File: src/rtl/app_tl_tx_req_queue_if.sv
// Signal bundle between the application, the TLP header encoder and app_tl_tx_req_queue.
// slave = queue side, master = application/encoder side.
interface app_tl_tx_req_queue_if #(
    parameter int DEPTH   = 4,
    parameter int DATA_DW = 4
);
    localparam int AW = (DATA_DW > 1) ? $clog2(DATA_DW) : 1;
    localparam int CW = $clog2(DEPTH) + 1;

    logic                   req_valid, req_ready;
    logic [2:0]             req_kind;
    logic                   req_addr64, req_write, req_cfg_type;
    logic [15:0]            req_device_id, req_requester_id, req_dest_bdf;
    logic [7:0]             req_tag;
    logic [11:0]            req_byte_count;
    logic [63:0]            req_addr;
    logic [32*DATA_DW-1:0]  req_data;
    logic [9:0]             req_cfg_dw;
    logic [2:0]             req_cpl_status;
    logic [7:0]             req_msg_code;
    logic                   fsm_started, fsm_finished;
    logic [AW-1:0]          data_address;
    logic [2:0]             fmt_reg;
    logic [4:0]             type_reg;
    logic [7:0]             tag_reg;
    logic [15:0]            device_id_reg, requester_id_reg, dest_bdf_id_reg;
    logic [11:0]            byte_count_reg;
    logic [31:0]            lower_addr_reg, upper_addr_reg, data_reg;
    logic [9:0]             config_dw_number_reg;
    logic [2:0]             completion_status_reg;
    logic [7:0]             message_code_reg;
    logic                   valid_reg;
    logic                   cpl_rx_valid;
    logic [7:0]             cpl_rx_tag;
    logic                   tag_err;
    logic [CW-1:0]          q_count;

    modport slave (
        input  req_valid, req_kind, req_addr64, req_write, req_cfg_type,
               req_device_id, req_requester_id, req_dest_bdf, req_tag, req_byte_count,
               req_addr, req_data, req_cfg_dw, req_cpl_status, req_msg_code,
               fsm_started, fsm_finished, data_address, cpl_rx_valid, cpl_rx_tag,
        output req_ready, fmt_reg, type_reg, tag_reg, device_id_reg, requester_id_reg,
               dest_bdf_id_reg, byte_count_reg, lower_addr_reg, upper_addr_reg,
               config_dw_number_reg, completion_status_reg, message_code_reg,
               data_reg, valid_reg, tag_err, q_count
    );

    modport master (
        output req_valid, req_kind, req_addr64, req_write, req_cfg_type,
               req_device_id, req_requester_id, req_dest_bdf, req_tag, req_byte_count,
               req_addr, req_data, req_cfg_dw, req_cpl_status, req_msg_code,
               fsm_started, fsm_finished, data_address, cpl_rx_valid, cpl_rx_tag,
        input  req_ready, fmt_reg, type_reg, tag_reg, device_id_reg, requester_id_reg,
               dest_bdf_id_reg, byte_count_reg, lower_addr_reg, upper_addr_reg,
               config_dw_number_reg, completion_status_reg, message_code_reg,
               data_reg, valid_reg, tag_err, q_count
    );
endinterface

File: src/rtl/app_tl_tx_req_queue.sv
// TX request queue: builds fmt/type/tag at enqueue, FIFOs requests, presents the head to the encoder.
// Macro APP_TL_TX_TAG_POOL_EN selects a free-bitmap tag pool instead of the rolling tag counter.
module app_tl_tx_req_queue #(
    parameter int DEPTH   = 4,
    parameter int DATA_DW = 4,
    parameter int TAG_W   = 5
) (
    input  logic                   clk,
    input  logic                   rst,
    app_tl_tx_req_queue_if.slave   bus
);
    localparam int PW = $clog2(DEPTH);
    localparam int CW = PW + 1;

    typedef struct packed {
        logic [2:0]               fmt;
        logic [4:0]               typ;
        logic [7:0]               tag;
        logic [15:0]              dev_id;
        logic [15:0]              req_id;
        logic [15:0]              dest_bdf;
        logic [11:0]              byte_count;
        logic [63:0]              addr;
        logic [9:0]               cfg_dw;
        logic [2:0]               cpl_status;
        logic [7:0]               msg_code;
        logic [DATA_DW-1:0][31:0] data;
    } entry_t;

    typedef enum logic [1:0] {S_IDLE, S_PRESENT, S_BUSY} state_t;

    entry_t           r_mem [DEPTH];
    entry_t           r_head;
    entry_t           w_new;
    state_t           r_state, w_state_nxt;
    logic [PW-1:0]    r_wr, r_rd;
    logic [CW-1:0]    r_cnt;
    logic             w_kind_ok, w_np, w_push, w_pop, w_tag_avail;
    logic [TAG_W-1:0] w_tag;

    // Non-posted: memory read, io, config. Kinds 5..7 are never accepted.
    assign w_kind_ok = (bus.req_kind <= 3'd4);
    assign w_np      = ((bus.req_kind == 3'd0) && !bus.req_write) ||
                       (bus.req_kind == 3'd1) || (bus.req_kind == 3'd4);
    assign bus.req_ready = rst && (r_cnt < CW'(DEPTH)) && w_kind_ok && (!w_np || w_tag_avail);
    assign w_push    = bus.req_valid && bus.req_ready;

    always_comb begin
        w_new            = '0;
        w_new.fmt        = {1'b0, bus.req_write, (bus.req_kind == 3'd0) && bus.req_addr64};
        case (bus.req_kind)
            3'd1:    w_new.typ = 5'b00010;
            3'd2:    w_new.typ = 5'b10010;
            3'd3:    w_new.typ = 5'b01010;
            3'd4:    w_new.typ = {4'b0010, bus.req_cfg_type};
            default: w_new.typ = 5'b00000;
        endcase
        if (bus.req_kind == 3'd3) w_new.tag = bus.req_tag;
        else if (w_np)            w_new.tag = 8'(w_tag);
        w_new.dev_id     = bus.req_device_id;
        w_new.req_id     = bus.req_requester_id;
        w_new.dest_bdf   = bus.req_dest_bdf;
        w_new.byte_count = bus.req_byte_count;
        w_new.addr       = bus.req_addr;
        w_new.cfg_dw     = bus.req_cfg_dw;
        w_new.cpl_status = bus.req_cpl_status;
        w_new.msg_code   = bus.req_msg_code;
        w_new.data       = bus.req_data;
    end

    always_ff @(posedge clk) begin
        if (w_push) r_mem[r_wr] <= w_new;
    end

    always_comb begin
        w_state_nxt = r_state;
        w_pop       = 1'b0;
        case (r_state)
            S_IDLE:    if (r_cnt != '0) begin
                           w_pop       = 1'b1;
                           w_state_nxt = S_PRESENT;
                       end
            S_PRESENT: if (bus.fsm_started)  w_state_nxt = S_BUSY;
            S_BUSY:    if (bus.fsm_finished) w_state_nxt = S_IDLE;
            default:   w_state_nxt = S_IDLE;
        endcase
    end

    always_ff @(posedge clk or negedge rst) begin
        if (!rst) begin
            r_state <= S_IDLE;
            r_wr    <= '0;
            r_rd    <= '0;
            r_cnt   <= '0;
            r_head  <= '0;
        end else begin
            r_state <= w_state_nxt;
            r_cnt   <= r_cnt + CW'(w_push) - CW'(w_pop);
            if (w_push) r_wr <= r_wr + 1'b1;
            if (w_pop) begin
                r_rd   <= r_rd + 1'b1;
                r_head <= r_mem[r_rd];
            end
        end
    end

    assign bus.q_count               = r_cnt;
    assign bus.valid_reg             = (r_state == S_PRESENT);
    assign bus.fmt_reg               = r_head.fmt;
    assign bus.type_reg              = r_head.typ;
    assign bus.tag_reg               = r_head.tag;
    assign bus.device_id_reg         = r_head.dev_id;
    assign bus.requester_id_reg      = r_head.req_id;
    assign bus.dest_bdf_id_reg       = r_head.dest_bdf;
    assign bus.byte_count_reg        = r_head.byte_count;
    assign bus.lower_addr_reg        = r_head.addr[31:0];
    assign bus.upper_addr_reg        = r_head.addr[63:32];
    assign bus.config_dw_number_reg  = r_head.cfg_dw;
    assign bus.completion_status_reg = r_head.cpl_status;
    assign bus.message_code_reg      = r_head.msg_code;

    always_comb begin
        bus.data_reg = '0;
        if (32'(bus.data_address) < DATA_DW) bus.data_reg = r_head.data[bus.data_address];
    end

`ifdef APP_TL_TX_TAG_POOL_EN
    localparam int NT = 2**TAG_W;
    logic [NT-1:0] r_free;
    logic          r_tag_err, w_oor, w_rel_bad;

    // Lowest-numbered free tag wins.
    always_comb begin
        w_tag       = '0;
        w_tag_avail = 1'b0;
        for (int i = NT-1; i >= 0; i--) begin
            if (r_free[i]) begin
                w_tag       = i[TAG_W-1:0];
                w_tag_avail = 1'b1;
            end
        end
    end

    assign w_oor     = ((bus.cpl_rx_tag >> TAG_W) != 8'd0);
    assign w_rel_bad = w_oor || r_free[bus.cpl_rx_tag[TAG_W-1:0]];

    always_ff @(posedge clk or negedge rst) begin
        if (!rst) begin
            r_free    <= '1;
            r_tag_err <= 1'b0;
        end else begin
            r_tag_err <= bus.cpl_rx_valid && w_rel_bad;
            if (bus.cpl_rx_valid && !w_rel_bad) r_free[bus.cpl_rx_tag[TAG_W-1:0]] <= 1'b1;
            if (w_push && w_np) r_free[w_tag] <= 1'b0;
        end
    end

    assign bus.tag_err = r_tag_err;
`else
    logic [TAG_W-1:0] r_tag_cnt;
    wire              w_unused_cpl = &{1'b0, bus.cpl_rx_valid, bus.cpl_rx_tag};

    assign w_tag       = r_tag_cnt;
    assign w_tag_avail = 1'b1;
    assign bus.tag_err = 1'b0;

    always_ff @(posedge clk or negedge rst) begin
        if (!rst)               r_tag_cnt <= '0;
        else if (w_push && w_np) r_tag_cnt <= r_tag_cnt + 1'b1;
    end
`endif
endmodule
File: src/flat_wrapper.sv
// flat-port wrapper written by rule: the top's interface ports become plain ports
module app_tl_tx_req_queue_flat 
#(
    parameter int DEPTH   = 4,
    parameter int DATA_DW = 4,
    parameter int TAG_W   = 5
)
  (clk, rst, bus_req_valid, bus_req_kind, bus_req_addr64, bus_req_write, bus_req_cfg_type, bus_req_device_id, bus_req_requester_id, bus_req_dest_bdf, bus_req_tag, bus_req_byte_count, bus_req_addr, bus_req_data, bus_req_cfg_dw, bus_req_cpl_status, bus_req_msg_code, bus_fsm_started, bus_fsm_finished, bus_data_address, bus_cpl_rx_valid, bus_cpl_rx_tag, bus_req_ready, bus_fmt_reg, bus_type_reg, bus_tag_reg, bus_device_id_reg, bus_requester_id_reg, bus_dest_bdf_id_reg, bus_byte_count_reg, bus_lower_addr_reg, bus_upper_addr_reg, bus_config_dw_number_reg, bus_completion_status_reg, bus_message_code_reg, bus_data_reg, bus_valid_reg, bus_tag_err, bus_q_count);
  app_tl_tx_req_queue_if #(.DEPTH(DEPTH), .DATA_DW(DATA_DW)) bus_i ();
  input  logic clk;
  input  logic rst;
  input wire logic [$bits(bus_i.req_valid)-1:0] bus_req_valid;
  input wire logic [$bits(bus_i.req_kind)-1:0] bus_req_kind;
  input wire logic [$bits(bus_i.req_addr64)-1:0] bus_req_addr64;
  input wire logic [$bits(bus_i.req_write)-1:0] bus_req_write;
  input wire logic [$bits(bus_i.req_cfg_type)-1:0] bus_req_cfg_type;
  input wire logic [$bits(bus_i.req_device_id)-1:0] bus_req_device_id;
  input wire logic [$bits(bus_i.req_requester_id)-1:0] bus_req_requester_id;
  input wire logic [$bits(bus_i.req_dest_bdf)-1:0] bus_req_dest_bdf;
  input wire logic [$bits(bus_i.req_tag)-1:0] bus_req_tag;
  input wire logic [$bits(bus_i.req_byte_count)-1:0] bus_req_byte_count;
  input wire logic [$bits(bus_i.req_addr)-1:0] bus_req_addr;
  input wire logic [$bits(bus_i.req_data)-1:0] bus_req_data;
  input wire logic [$bits(bus_i.req_cfg_dw)-1:0] bus_req_cfg_dw;
  input wire logic [$bits(bus_i.req_cpl_status)-1:0] bus_req_cpl_status;
  input wire logic [$bits(bus_i.req_msg_code)-1:0] bus_req_msg_code;
  input wire logic [$bits(bus_i.fsm_started)-1:0] bus_fsm_started;
  input wire logic [$bits(bus_i.fsm_finished)-1:0] bus_fsm_finished;
  input wire logic [$bits(bus_i.data_address)-1:0] bus_data_address;
  input wire logic [$bits(bus_i.cpl_rx_valid)-1:0] bus_cpl_rx_valid;
  input wire logic [$bits(bus_i.cpl_rx_tag)-1:0] bus_cpl_rx_tag;
  output wire logic [$bits(bus_i.req_ready)-1:0] bus_req_ready;
  output wire logic [$bits(bus_i.fmt_reg)-1:0] bus_fmt_reg;
  output wire logic [$bits(bus_i.type_reg)-1:0] bus_type_reg;
  output wire logic [$bits(bus_i.tag_reg)-1:0] bus_tag_reg;
  output wire logic [$bits(bus_i.device_id_reg)-1:0] bus_device_id_reg;
  output wire logic [$bits(bus_i.requester_id_reg)-1:0] bus_requester_id_reg;
  output wire logic [$bits(bus_i.dest_bdf_id_reg)-1:0] bus_dest_bdf_id_reg;
  output wire logic [$bits(bus_i.byte_count_reg)-1:0] bus_byte_count_reg;
  output wire logic [$bits(bus_i.lower_addr_reg)-1:0] bus_lower_addr_reg;
  output wire logic [$bits(bus_i.upper_addr_reg)-1:0] bus_upper_addr_reg;
  output wire logic [$bits(bus_i.config_dw_number_reg)-1:0] bus_config_dw_number_reg;
  output wire logic [$bits(bus_i.completion_status_reg)-1:0] bus_completion_status_reg;
  output wire logic [$bits(bus_i.message_code_reg)-1:0] bus_message_code_reg;
  output wire logic [$bits(bus_i.data_reg)-1:0] bus_data_reg;
  output wire logic [$bits(bus_i.valid_reg)-1:0] bus_valid_reg;
  output wire logic [$bits(bus_i.tag_err)-1:0] bus_tag_err;
  output wire logic [$bits(bus_i.q_count)-1:0] bus_q_count;
  assign bus_i.req_valid = bus_req_valid;
  assign bus_i.req_kind = bus_req_kind;
  assign bus_i.req_addr64 = bus_req_addr64;
  assign bus_i.req_write = bus_req_write;
  assign bus_i.req_cfg_type = bus_req_cfg_type;
  assign bus_i.req_device_id = bus_req_device_id;
  assign bus_i.req_requester_id = bus_req_requester_id;
  assign bus_i.req_dest_bdf = bus_req_dest_bdf;
  assign bus_i.req_tag = bus_req_tag;
  assign bus_i.req_byte_count = bus_req_byte_count;
  assign bus_i.req_addr = bus_req_addr;
  assign bus_i.req_data = bus_req_data;
  assign bus_i.req_cfg_dw = bus_req_cfg_dw;
  assign bus_i.req_cpl_status = bus_req_cpl_status;
  assign bus_i.req_msg_code = bus_req_msg_code;
  assign bus_i.fsm_started = bus_fsm_started;
  assign bus_i.fsm_finished = bus_fsm_finished;
  assign bus_i.data_address = bus_data_address;
  assign bus_i.cpl_rx_valid = bus_cpl_rx_valid;
  assign bus_i.cpl_rx_tag = bus_cpl_rx_tag;
  assign bus_req_ready = bus_i.req_ready;
  assign bus_fmt_reg = bus_i.fmt_reg;
  assign bus_type_reg = bus_i.type_reg;
  assign bus_tag_reg = bus_i.tag_reg;
  assign bus_device_id_reg = bus_i.device_id_reg;
  assign bus_requester_id_reg = bus_i.requester_id_reg;
  assign bus_dest_bdf_id_reg = bus_i.dest_bdf_id_reg;
  assign bus_byte_count_reg = bus_i.byte_count_reg;
  assign bus_lower_addr_reg = bus_i.lower_addr_reg;
  assign bus_upper_addr_reg = bus_i.upper_addr_reg;
  assign bus_config_dw_number_reg = bus_i.config_dw_number_reg;
  assign bus_completion_status_reg = bus_i.completion_status_reg;
  assign bus_message_code_reg = bus_i.message_code_reg;
  assign bus_data_reg = bus_i.data_reg;
  assign bus_valid_reg = bus_i.valid_reg;
  assign bus_tag_err = bus_i.tag_err;
  assign bus_q_count = bus_i.q_count;
  app_tl_tx_req_queue #(.DEPTH(DEPTH), .DATA_DW(DATA_DW), .TAG_W(TAG_W)) u_core (.clk(clk), .rst(rst), .bus(bus_i));
endmodule
File: config.mk
export PLATFORM = ihp-sg13g2
export DESIGN_NAME = app_tl_tx_req_queue_flat
export DESIGN_NICKNAME = d
export VERILOG_FILES = /design/src/rtl/app_tl_tx_req_queue_if.sv /design/src/rtl/app_tl_tx_req_queue.sv /design/src/flat_wrapper.sv
export SDC_FILE = /design/constraint.sdc
export NUM_CORES = 1
export LEC_CHECK = 0
export BUFFER_PORTS_ARGS = -buffer_cell sg13g2_buf_2
export CAP_MARGIN = 20
export CORE_MARGIN = 24
export CORE_UTILIZATION = 50
export CTS_CLUSTER_SIZE = 5
export DETAILED_ROUTE_END_ITERATION = 10
export PLACE_DENSITY = 0.78
export SYNTH_ARGS = -nofsm -noshare
export SYNTH_HDL_FRONTEND = slang
export SYNTH_SLANG_ARGS = --single-unit
File: constraint.sdc
create_clock -name clk -period 2.65 [get_ports clk]
set_clock_uncertainty 0.2 [all_clocks]
set_input_delay 0 -clock clk [delete_from_list [all_inputs] [get_ports clk]]
set_output_delay 0 -clock clk [all_outputs]
set_load 0.02 [all_outputs]
# Word level (Yosys, flattened, before mapping)
# Memory sizes are Yosys's and may differ from the RTL's. A register that Yosys moved wholly into a read port is not among the register bits.
# Cells that the tools add are included.
op_classes:
  mux: 13
  eq_ne: 9
  n_lt_le_gt_ge: 3
  add_sub_neg: 5
  n_reduce_logical: 14
op_table:
  columns: ["operator", "count"]
  rows:
  - ["binary-select mux 32 bit (select 2 bit)", 1]
  - ["2-to-1 mux 32 bit", 1]
  - ["case mux 5 bit (4 select lines)", 1]
  - ["2-to-1 mux 8 bit", 1]
  - ["== test 3 x 2 -> 1 bit (second input constant)", 2]
  - ["logical AND 1 bit", 6]
  - ["2-to-1 mux 2 bit", 3]
  - ["case mux 2 bit (3 select lines)", 1]
  - ["adder 5 x 1 -> 5 bit (second input constant)", 1]
  - ["2-to-1 mux 5 bit", 1]
  - ["adder 2 x 1 -> 2 bit (second input constant)", 2]
  - ["2-to-1 mux 1 bit", 4]
  - ["inequality test 2 bit (second input constant)", 2]
  - ["adder 3 x 1 -> 3 bit", 1]
  - ["== test 3 x 1 -> 1 bit (second input constant)", 1]
  - ["== test 3 bit (second input constant)", 1]
  - ["less-or-equal comparator 3 bit (second input constant)", 1]
  - ["zero test 3 bit", 1]
  - ["less-than comparator 2 x 3 -> 1 bit (second input constant)", 1]
  - ["less-than comparator 3 bit (second input constant)", 1]
  - ["AND reduction 3 bit", 1]
  - ["nonzero test 3 bit", 1]
  - ["subtractor 3 x 1 -> 3 bit", 1]
  - ["== test 2 x 1 -> 1 bit (second input constant)", 1]
  - ["5 further kinds", 7]
totals:
  memories: 1
  wordCells: 51
  reg_bits: 17
  inputBits: 303
  ram_bits: 1152
mem_list:
  columns: ["name", "words", "word_bits", "read_ports", "rd_clocked_by_memory_dff", "write_ports", "line", "rtl"]
  rows:
  - ["u_core.r_mem", 4, 288, 1, 1, 1, "app_tl_tx_req_queue.sv:32", "entry_t r_mem [DEPTH];"]

# Depth between registers and ports, before layout
# Gate-level depths: netlist (run 1).
logic_depth:
  depth_word: 6
  ltp_mapped: 8

# Least setup slack after synthesis (run 1)
# Ideal clock, no wire load.
synth_path:
  kind: "reg-to-reg"
  from: "register u_core.r_cnt[1] (netlist: u_core.bus.q_count[1])"
  to: "register, netlist name u_core.bus.upper_addr_reg[9]"
  path_stages_with_launch: 9
  path_buffers: 5
  setup_ns: 0.122
  setup_slack_ns: 1.329
  t_arrival_ns: 1.000
  cell_sequence: "dfrbpq_1 -> buf_2 -> or3_1 -> buf_1 -> and2_1 -> buf_8 -> buf_8 -> buf_8 -> mux2_1"
synth_between:
  elab_chain_len: 3
synth_lines:
  columns: ["element", "line", "rtl"]
  rows:
  - ["start, declared", "app_tl_tx_req_queue.sv:37", "logic [CW-1:0] r_cnt;"]
  - ["start signal, assigned", "app_tl_tx_req_queue.sv:98", "r_cnt <= r_cnt + CW'(w_push) - CW'(w_pop);"]
  - ["nonzero test 3 bit", "app_tl_tx_req_queue.sv:79", "S_IDLE: if (r_cnt != '0) begin"]
  - ["2-to-1 mux 1 bit", "app_tl_tx_req_queue.sv:79", null]
  - ["2-to-1 mux 1 bit", "app_tl_tx_req_queue.sv:78", "case (r_state)"]
# No other way between the ends.
# A chain may end at the register's enable or synchronous reset.

# Worst setup path after layout (run 1)
layout_path:
  from: "input port rst"
  to: "memory u_core.r_mem[0][124] (netlist name)"
layout_between:
  elab_chain_len: 5
layout_lines:
  columns: ["element", "line", "rtl"]
  rows:
  - ["start, declared", "flat_wrapper.sv:11", "input logic rst;"]
  - ["logical AND 1 bit (2 in a row)", "app_tl_tx_req_queue.sv:45", "assign bus.req_ready = rst && (r_cnt < CW'(DEPTH)) && w_kind_ok && (!w_np || w_tag_avail);"]
  - ["logical AND 1 bit", "app_tl_tx_req_queue.sv:46", "assign w_push = bus.req_valid && bus.req_ready;"]
  - ["2-to-1 mux 1 bit", "app_tl_tx_req_queue.sv:72", "if (w_push) r_mem[r_wr] <= w_new;"]
  - ["2-to-1 mux 1 bit (not written as such)", "app_tl_tx_req_queue.sv:72", null]
  - ["end, declared", "app_tl_tx_req_queue.sv:32", null]
# No other way between the ends.

==> impl_results.md, run 1 <==
- Fin. Hold Viols: 0
- Largest net degree at the start of global routing: 17
- CTS tree: done
- Max-Cap Viols: 0
- Setup slack, reg-to-reg: about 0.43 ns
- Top Registers: u_core.r_mem x1152, u_core.r_head x128
- Crit path DAT: 2.70 ns
- Fin crit share: about 96%
- Top Metal Used: Metal5
- CP startpoint: rst
- 1st-iter DRT viols: 2,442
- Most frequent cell after synthesis: dfrbpq_1
- First-pass GRT wire length: 357.1 mm
- Vias in the first global route: around 43,000
- WL/cell: 39.95 um
- Worst setup path category: in -> reg
- Slew @ Worst Pin: ~0.53 ns
- Startpoint types: primary input
- Clk buf depth: 4
- Setup crit end kind: flip-flop
- Post-route ant nets: 0
- Cell accounting for the most synthesized area: dfrbpq_1
- Ys Warns: 1
- Drt first pass iters: 5
- CTS root buf: buf_16
- Clk network pwr share: between 20 and 30%
- CP max stage cell: dlygate4sd3_1
- DR vias: roughly 40,000
- Most frequent CP cell: dlygate4sd3_1
- Worst-path clk slew: approximately 0.020 ns
- Total Routing Usage GR: between 10% and 20%
- Sequential-to-total area share from yosys stat: between 50 and 60%
- CTS Sinks: about 1,500
- Nets: 6,834
- Slew Viols, Final: 0
- Chip height: between 500 and 600 um
- Internal: approximately 80 mW
- Commonest cells in the netlist: dfrbpq_1 (1,454), mux2_1 (1,388), mux4_1 (320)
- Leak: 6715 nW
- #FFs+latches synth: ~1,500
- Cell chain of the critical path: dlygate4sd3_1, dlygate4sd3_1, buf_2, nor2b_2, nand4_1, dlygate4sd3_1, buf_2, buf_1, buf_1, mux2_1
- Worst vdd ir: 10,520 uV
- Initial Util: between 50% and 60%
- H-tree levels: 6
- Status: complete, but fails checks
- RR Endpoint: u_core.r_mem[0][124]
- Grt total ovfl: 0
- Max reg flops: 1,152
- Peak Freq: around 390 MHz
- Final instance area: 156,200 um^2
- Crit path to: u_core.r_mem[0][124]
- Tap cells: 0
- Metal3 Routed Length: 110.1 mm
- I/O Pins: approximately 500
- Placed Instances: 5,473
- Post-synth cell types: 29
- Reg2reg start: u_core.bus.q_count[2]
- Drc violations: 0
- Biggest register: u_core.r_mem
- Synth Instances: roughly 3,800
- Fillers: 9,046
- Layout cell share with drive strength beyond 1: between 10 and 15%
- Slowest stage delay, CP: 0.42 ns
- Die ar.: around 290,000 um^2
- Post-layout min period: roughly 2.5 ns
- Sw frac: 21.80%
- Most used DFF post-synth: dfrbpq_1
- Syn Area/Cell: around 31 um^2
- Number of max-fanout violations in the final report: 1
- DR WL Metal4: roughly 7.9 mm
- CTS buffer count: around 370
- Synth area leaders: dfrbpq_1 (60%), mux2_1 (21%), mux4_1 (10%)
- Die width: between 500 and 600 um
- P&R area growth vs syn: 31.23%
- IO buf count: slightly below 500
- Metal2 wire length: ~140 mm
- Placed instance area: around 130,000 um^2
- Initial antenna violation count: 6
- Setup violators final: 0
- FP Rows: about 130
- HPWL after detailed placement: 167.0 mm
- Switch Pwr: ~22 mW
- Worst skew pair latency: around 0.5 ns
- Area share of the largest cell type after synthesis: ~60%
- Seq pwr share: 47.4%
- Hold Path Class: reg -> reg
- Comb power frac: between 20% and 30%
- Filler-free cell count of the finished design: ~6,600
- N_diodes: 0
- Failing checks: fanout limit
- Slew margin rel.: roughly 79%
- Core ar.: 236,000 um^2
- GP Congestion: between 0.5 and 0.6
- Worst Reg-to-Reg Cells: 7
- Power Density: approximately 660 nW/um^2
- Mapped cell area: approximately 120,000 um^2
- Final wirelength: 262.0 mm
- Required @ worst endpoint: between 2 and 3 ns
- Vias/cell: roughly 6.1
- Largest fanout on the critical path: 8
## layout make-up
| type | count | area, um^2 | share of cell area, % |
|---|---|---|---|
| clock buffer | 401 | 18190 | 11.64 |
| clock inverter | 1 | 5.443 | 0.003484 |
| inverter | 4 | 21.77 | 0.01394 |
| multi-input combinational | 1896 | 39040 | 24.99 |
| sequential | 1454 | 71230 | 45.60 |
| tie | 1154 | 8375 | 5.361 |
| timing repair buffer | 1649 | 19360 | 12.39 |
## logic make-up after synthesis
family                 synth area share [%]
multiplexers                          31.40
flip-flops                            59.84
buffers and inverters                 7.361
AND/OR/NAND/NOR                      0.7194
AO/OA/AOI/OAI                        0.5486
XOR/XNOR                             0.1219
other                               0.01219
## through the flow
| step | hold WS [ns] | utilization [%] | TNS [ns] | worst slack [ns] | power (mW) |
|---|---|---|---|---|---|
| 6_report | 0.08293 | 66.21 | 0 | 0.1153 | 102.8 |
| 4_1_cts | 0.04195 | 65.47 | 0 | 0.2462 | 101.3 |
| 3_3_place_gp | -0.02175 | 53.76 | 0 | 0.5471 | 69.41 |
| 5_1_grt | 0.0003640 | 66.21 | -0.02997 | -0.01358 | 105.8 |
| 2_1_floorplan | -0.1044 | - | 0 | 1.329 | 65.10 |
| 3_5_place_dp | -0.02513 | 53.76 | 0 | 0.4596 | 70.12 |
## worst min path at each step
stage	start	endpoint	slack, ns	cells past startpoint
final	u_core.r_mem[2][274]	u_core.r_mem[2][274]	0.08	2
after detailed placement	bus_fsm_started	u_core.r_state[1]	-0.03	3
after floorplan	rst	u_core.bus.byte_count_reg[0]	-0.10	0
after global placement	bus_fsm_started	u_core.r_state[1]	-0.02	3
after CTS	bus_req_kind[0]	u_core.r_mem[0][284]	0.04	4
after global routing	bus_req_data[110]	u_core.r_mem[3][110]	0.0004	4
## critical path: cells and delay by family
kind	cells	cell delay, ns
multiplexers	1	0.23
AND/OR/NAND/NOR	2	0.46
buffers and inverters	7	2.00
## layer usage
layer | vias up | GRT usage [%]
Metal1 | 19800 | -
Metal2 | 19610 | 26.36
Metal3 | 859 | 17.23
Metal4 | 16 | 0.1447
Metal5 | - | 0
## cells in the final DEF (no fill, tap or decap)
cell type      netlist  final
nor2_1               5      5
tielo                1      2
buf_8               39      8
or3_1                1      1
xor2_1               4      4
nand3b_1             2      2
nor2_2               1      1
buf_4               19      9
and2_1               5      5
mux2_1            1388   1388
a22oi_1              5      5
nor2b_2              0      1
or2_1                2      2
xnor2_1              6      6
nand2_1             71     71
dfrbpq_1          1454   1454
mux4_1             320    320
nor2b_1              6      5
buf_1              217    401
tiehi                1   1152
o21ai_1             64     64
a21oi_1              2      2
nand4_1              4      4
nand3_1              2      2
nor3_1               3      3
buf_2               43    547
nor4_1               2      2
inv_1                4      5
nand2b_1             3      3
dlygate4sd3_1        0    684
buf_16             123    401
## power by group through the flow
stage | clock network [mW] | registers (mW) | logic (mW)
after floorplan | 0 | 46.6 | 18.5
after global placement | 0 | 48.1 | 21.3
after detailed placement | 0 | 48.4 | 21.7
after CTS | 30.4 | 48.3 | 22.6
after global routing | 31.6 | 49.4 | 24.7
final | 30.7 | 48.7 | 23.4
## what timing repair did
| item | 4_1_cts | 5_1_grt |
|---|---|---|
| setup buffers | 0 | 0 |
| endpoints found under the setup margin | 0 | 63 |
| gates resized for setup | 0 | 2 |
| hold buffers | 578 | 106 |
| endpoints found under the hold margin | 1184 | 394 |
No activity file was read; power rests on OpenSTA's default activity.
==> inputs of run 2 (changes only) <==
==> constraint.sdc (replaced) <==
create_clock -name clk -period 2.65 [get_ports clk]
set_clock_uncertainty 0.2 [all_clocks]
set_input_delay 0.3975 -clock clk [delete_from_list [all_inputs] [get_ports clk]]
set_output_delay 0.3975 -clock clk [all_outputs]
set_load 0.02 [all_outputs]
==> impl_results.md, run 2 (synthesis results as in run 1) <==
- Status: complete, but fails checks (unchanged)
- Failing checks: fanout limit (unchanged)
- Post-CTS setup buffers: 0 (unchanged)
- Peak Freq: 426.8 MHz (was 394.5 MHz)
- Setup WS pre-CTS: 0.1032 ns (was 0.4596 ns)
- Max-Cap Viols: 0 (unchanged)
- Worst Reg-to-Reg Cells: 6 (was 7)
- Layout cell share with drive strength beyond 1: 16.47% (was 14.74%)
- Die width: 535.9 um (unchanged)
- Hold Path Class: reg -> reg (unchanged)
- RSZ-0062 raised after global routing: false
- Chip height: 535.9 um (unchanged)
- Tap cells: 0 (unchanged)
- Grt total ovfl: 0 (unchanged)
- Metal2 wire length: 123.5 mm (was 143.9 mm)
- PnR worst setup slack: 0.3071 ns (was 0.1153 ns)
- Required @ worst endpoint: 2.78 ns (was 2.82 ns)
- Vias/cell: 6.014 (was 6.142)
- Die ar.: 287,200 um^2 (unchanged)
- P&R area growth vs syn: 26.03% (was 31.23%)
- Hold Crit Depth: 2 (unchanged)
- Max reg flops: 1,152 (unchanged)
- Worst vdd ir: 14,770 uV (was 10,520 uV)
- Most frequent cells in the layout: dfrbpq_1 (1,454), mux2_1 (1,388), tiehi (1,152) (unchanged)
- DR vias: 37,070 (was 40,290)
- CTS tree: done (unchanged)
- Core ar.: 236,000 um^2 (unchanged)
- CTS buffer count: 372 (unchanged)
- I/O Pins: 502 (unchanged)
- Fin crit share: 88.41% (was 95.65%)
- Clk buf depth: 4 (unchanged)
- Post-CTS Resized: 0 (unchanged)
- H-tree levels: 6 (unchanged)
- Worst setup path category: in -> reg (unchanged)
- Power Density: 675.2 nW/um^2 (was 657.7 nW/um^2)
- Final wirelength: 230.7 mm (was 262.0 mm)
- FP Rows: 128 (unchanged)
- Metal3 Routed Length: 104.9 mm (was 110.1 mm)
- Slew Viols, Final: 0 (unchanged)
- CTS Sinks: 1,454 (unchanged)
- Worst-path clk slew: 0.02 ns (about the same)
- Biggest register: u_core.r_mem (unchanged)
- Post-layout min period: 2.343 ns (was 2.535 ns)
- GP Congestion: 0.5414 (was 0.5421)
- Final Power: 101.3 mW (was 102.8 mW)
- IO buf count: 490 (unchanged)
- Hold path start: u_core.r_mem[3][281] (was u_core.r_mem[2][274])
- Largest fanout on the critical path: 8 (unchanged)
- Hold buffer count at CTS: 282 (was 578)
- Fillers: 9,609 (was 9,046)
- Most common cell after layout, fill and taps aside: dfrbpq_1 (unchanged)
- Top Registers: u_core.r_mem x1152, u_core.r_head x128 (unchanged)
- Reg2reg start: u_core.bus.q_count[2] (unchanged)
- Filler-free cell count of the finished design: 6,164 (was 6,559)
- Placed Instances: 5,478 (was 5,473)
- Leak: 6933 nW (was 6715 nW)
- CTS root buf: buf_16 (unchanged)
- 1st-iter DRT viols: 1,497 (was 2,442)
- Drc violations: 0 (unchanged)
- Number of max-fanout violations in the final report: 1 (unchanged)
- Setup crit end kind: flip-flop (unchanged)
- Fin. Hold Viols: 0 (unchanged)
- Initial antenna violation count: 1 (was 6)
- CP startpoint: bus_req_kind[0] (was rst)
- DR WL Metal4: 2.296 mm (was 7.877 mm)
- Nets: 6,437 (was 6,834)
- WL/cell: 37.43 um (was 39.95 um)
- TNS Setup: 0 ns (unchanged)
- Slew @ Worst Pin: 0.4755 ns (was 0.5261 ns)
- Initial Util: 50.45% (unchanged)
- Crit path DAT: 2.47 ns (was 2.70 ns)
- Vias in the first global route: 41,870 (was 43,060)
- HPWL after detailed placement: 165.6 mm (was 167.0 mm)
- Drt first pass iters: 4 (was 5)
- Slew margin rel.: 81.04% (was 79.02%)
- Largest net degree at the start of global routing: 17 (unchanged)
- Total Routing Usage GR: 10.21% (was 10.73%)
- Setup violators final: 0 (unchanged)
- Startpoint types: primary input (unchanged)
- First-pass GRT wire length: 341.6 mm (was 357.1 mm)
- Worst skew pair latency: 0.45 ns (was 0.50 ns)
- Post-route ant nets: 0 (unchanged)
run 2: final cells by class:
cell class,count,area [um^2],area share (%)
Tie cell,1154,8375,5.583
Antenna cell,2,10.89,0.007256
Timing Repair Buffer,1252,13160,8.773
Multi-Input combinational cell,1896,39030,26.02
Clock inverter,1,5.443,0.003628
Clock buffer,401,18190,12.12
Sequential cell,1454,71230,47.48
Inverter,4,21.77,0.01451
run 2: path summary, 6_finish.rpt:
path                                                        to  slack (ns)
worst max register to register            u_core.r_mem[2][218]        0.61
worst max-delay path                      u_core.r_mem[2][218]        0.31
worst min register to register            u_core.r_mem[3][281]        0.08
min in group asynchronous       u_core.bus.dest_bdf_id_reg[10]        0.21
max in group asynchronous                    u_core.r_head[97]        0.93
worst min-delay path                      u_core.r_mem[3][281]        0.08
run 2: worst max-delay path, stage by stage:
cell	delay [ns]
dlygate4sd3_1	0.41
buf_2	0.15
o21ai_1	0.26
nand4_1	0.49
buf_4	0.25
buf_4	0.14
buf_1	0.19
mux2_1	0.17
run 2: layer usage:
metal	vias up	share of wire [%]	track usage [%]
Metal1	19010	-	-
Metal4	2	1.0	0.05587
Metal2	17700	54	24.41
Metal3	366	45	17.02
Metal5	-	0.0043	0
run 2: report_power, final:
| group | internal (mW) | total (mW) | switching (mW) |
|---|---|---|---|
| clock | 21.9 | 30.3 | 8.39 |
| sequential | 44.3 | 48.4 | 4.00 |
| combinational | 13.8 | 22.6 | 8.77 |
run 2: metrics by stage:
stage               hold slack (ns)  cell area [um^2]  util, %
floorplan                   0.06184            127400        -
global placement            0.07173            127200    53.91
detailed placement          0.07565            127200    53.91
CTS                         0.02772            150000    63.58
global route                0.02213            150000    63.58
finish                      0.07857            150000    63.58
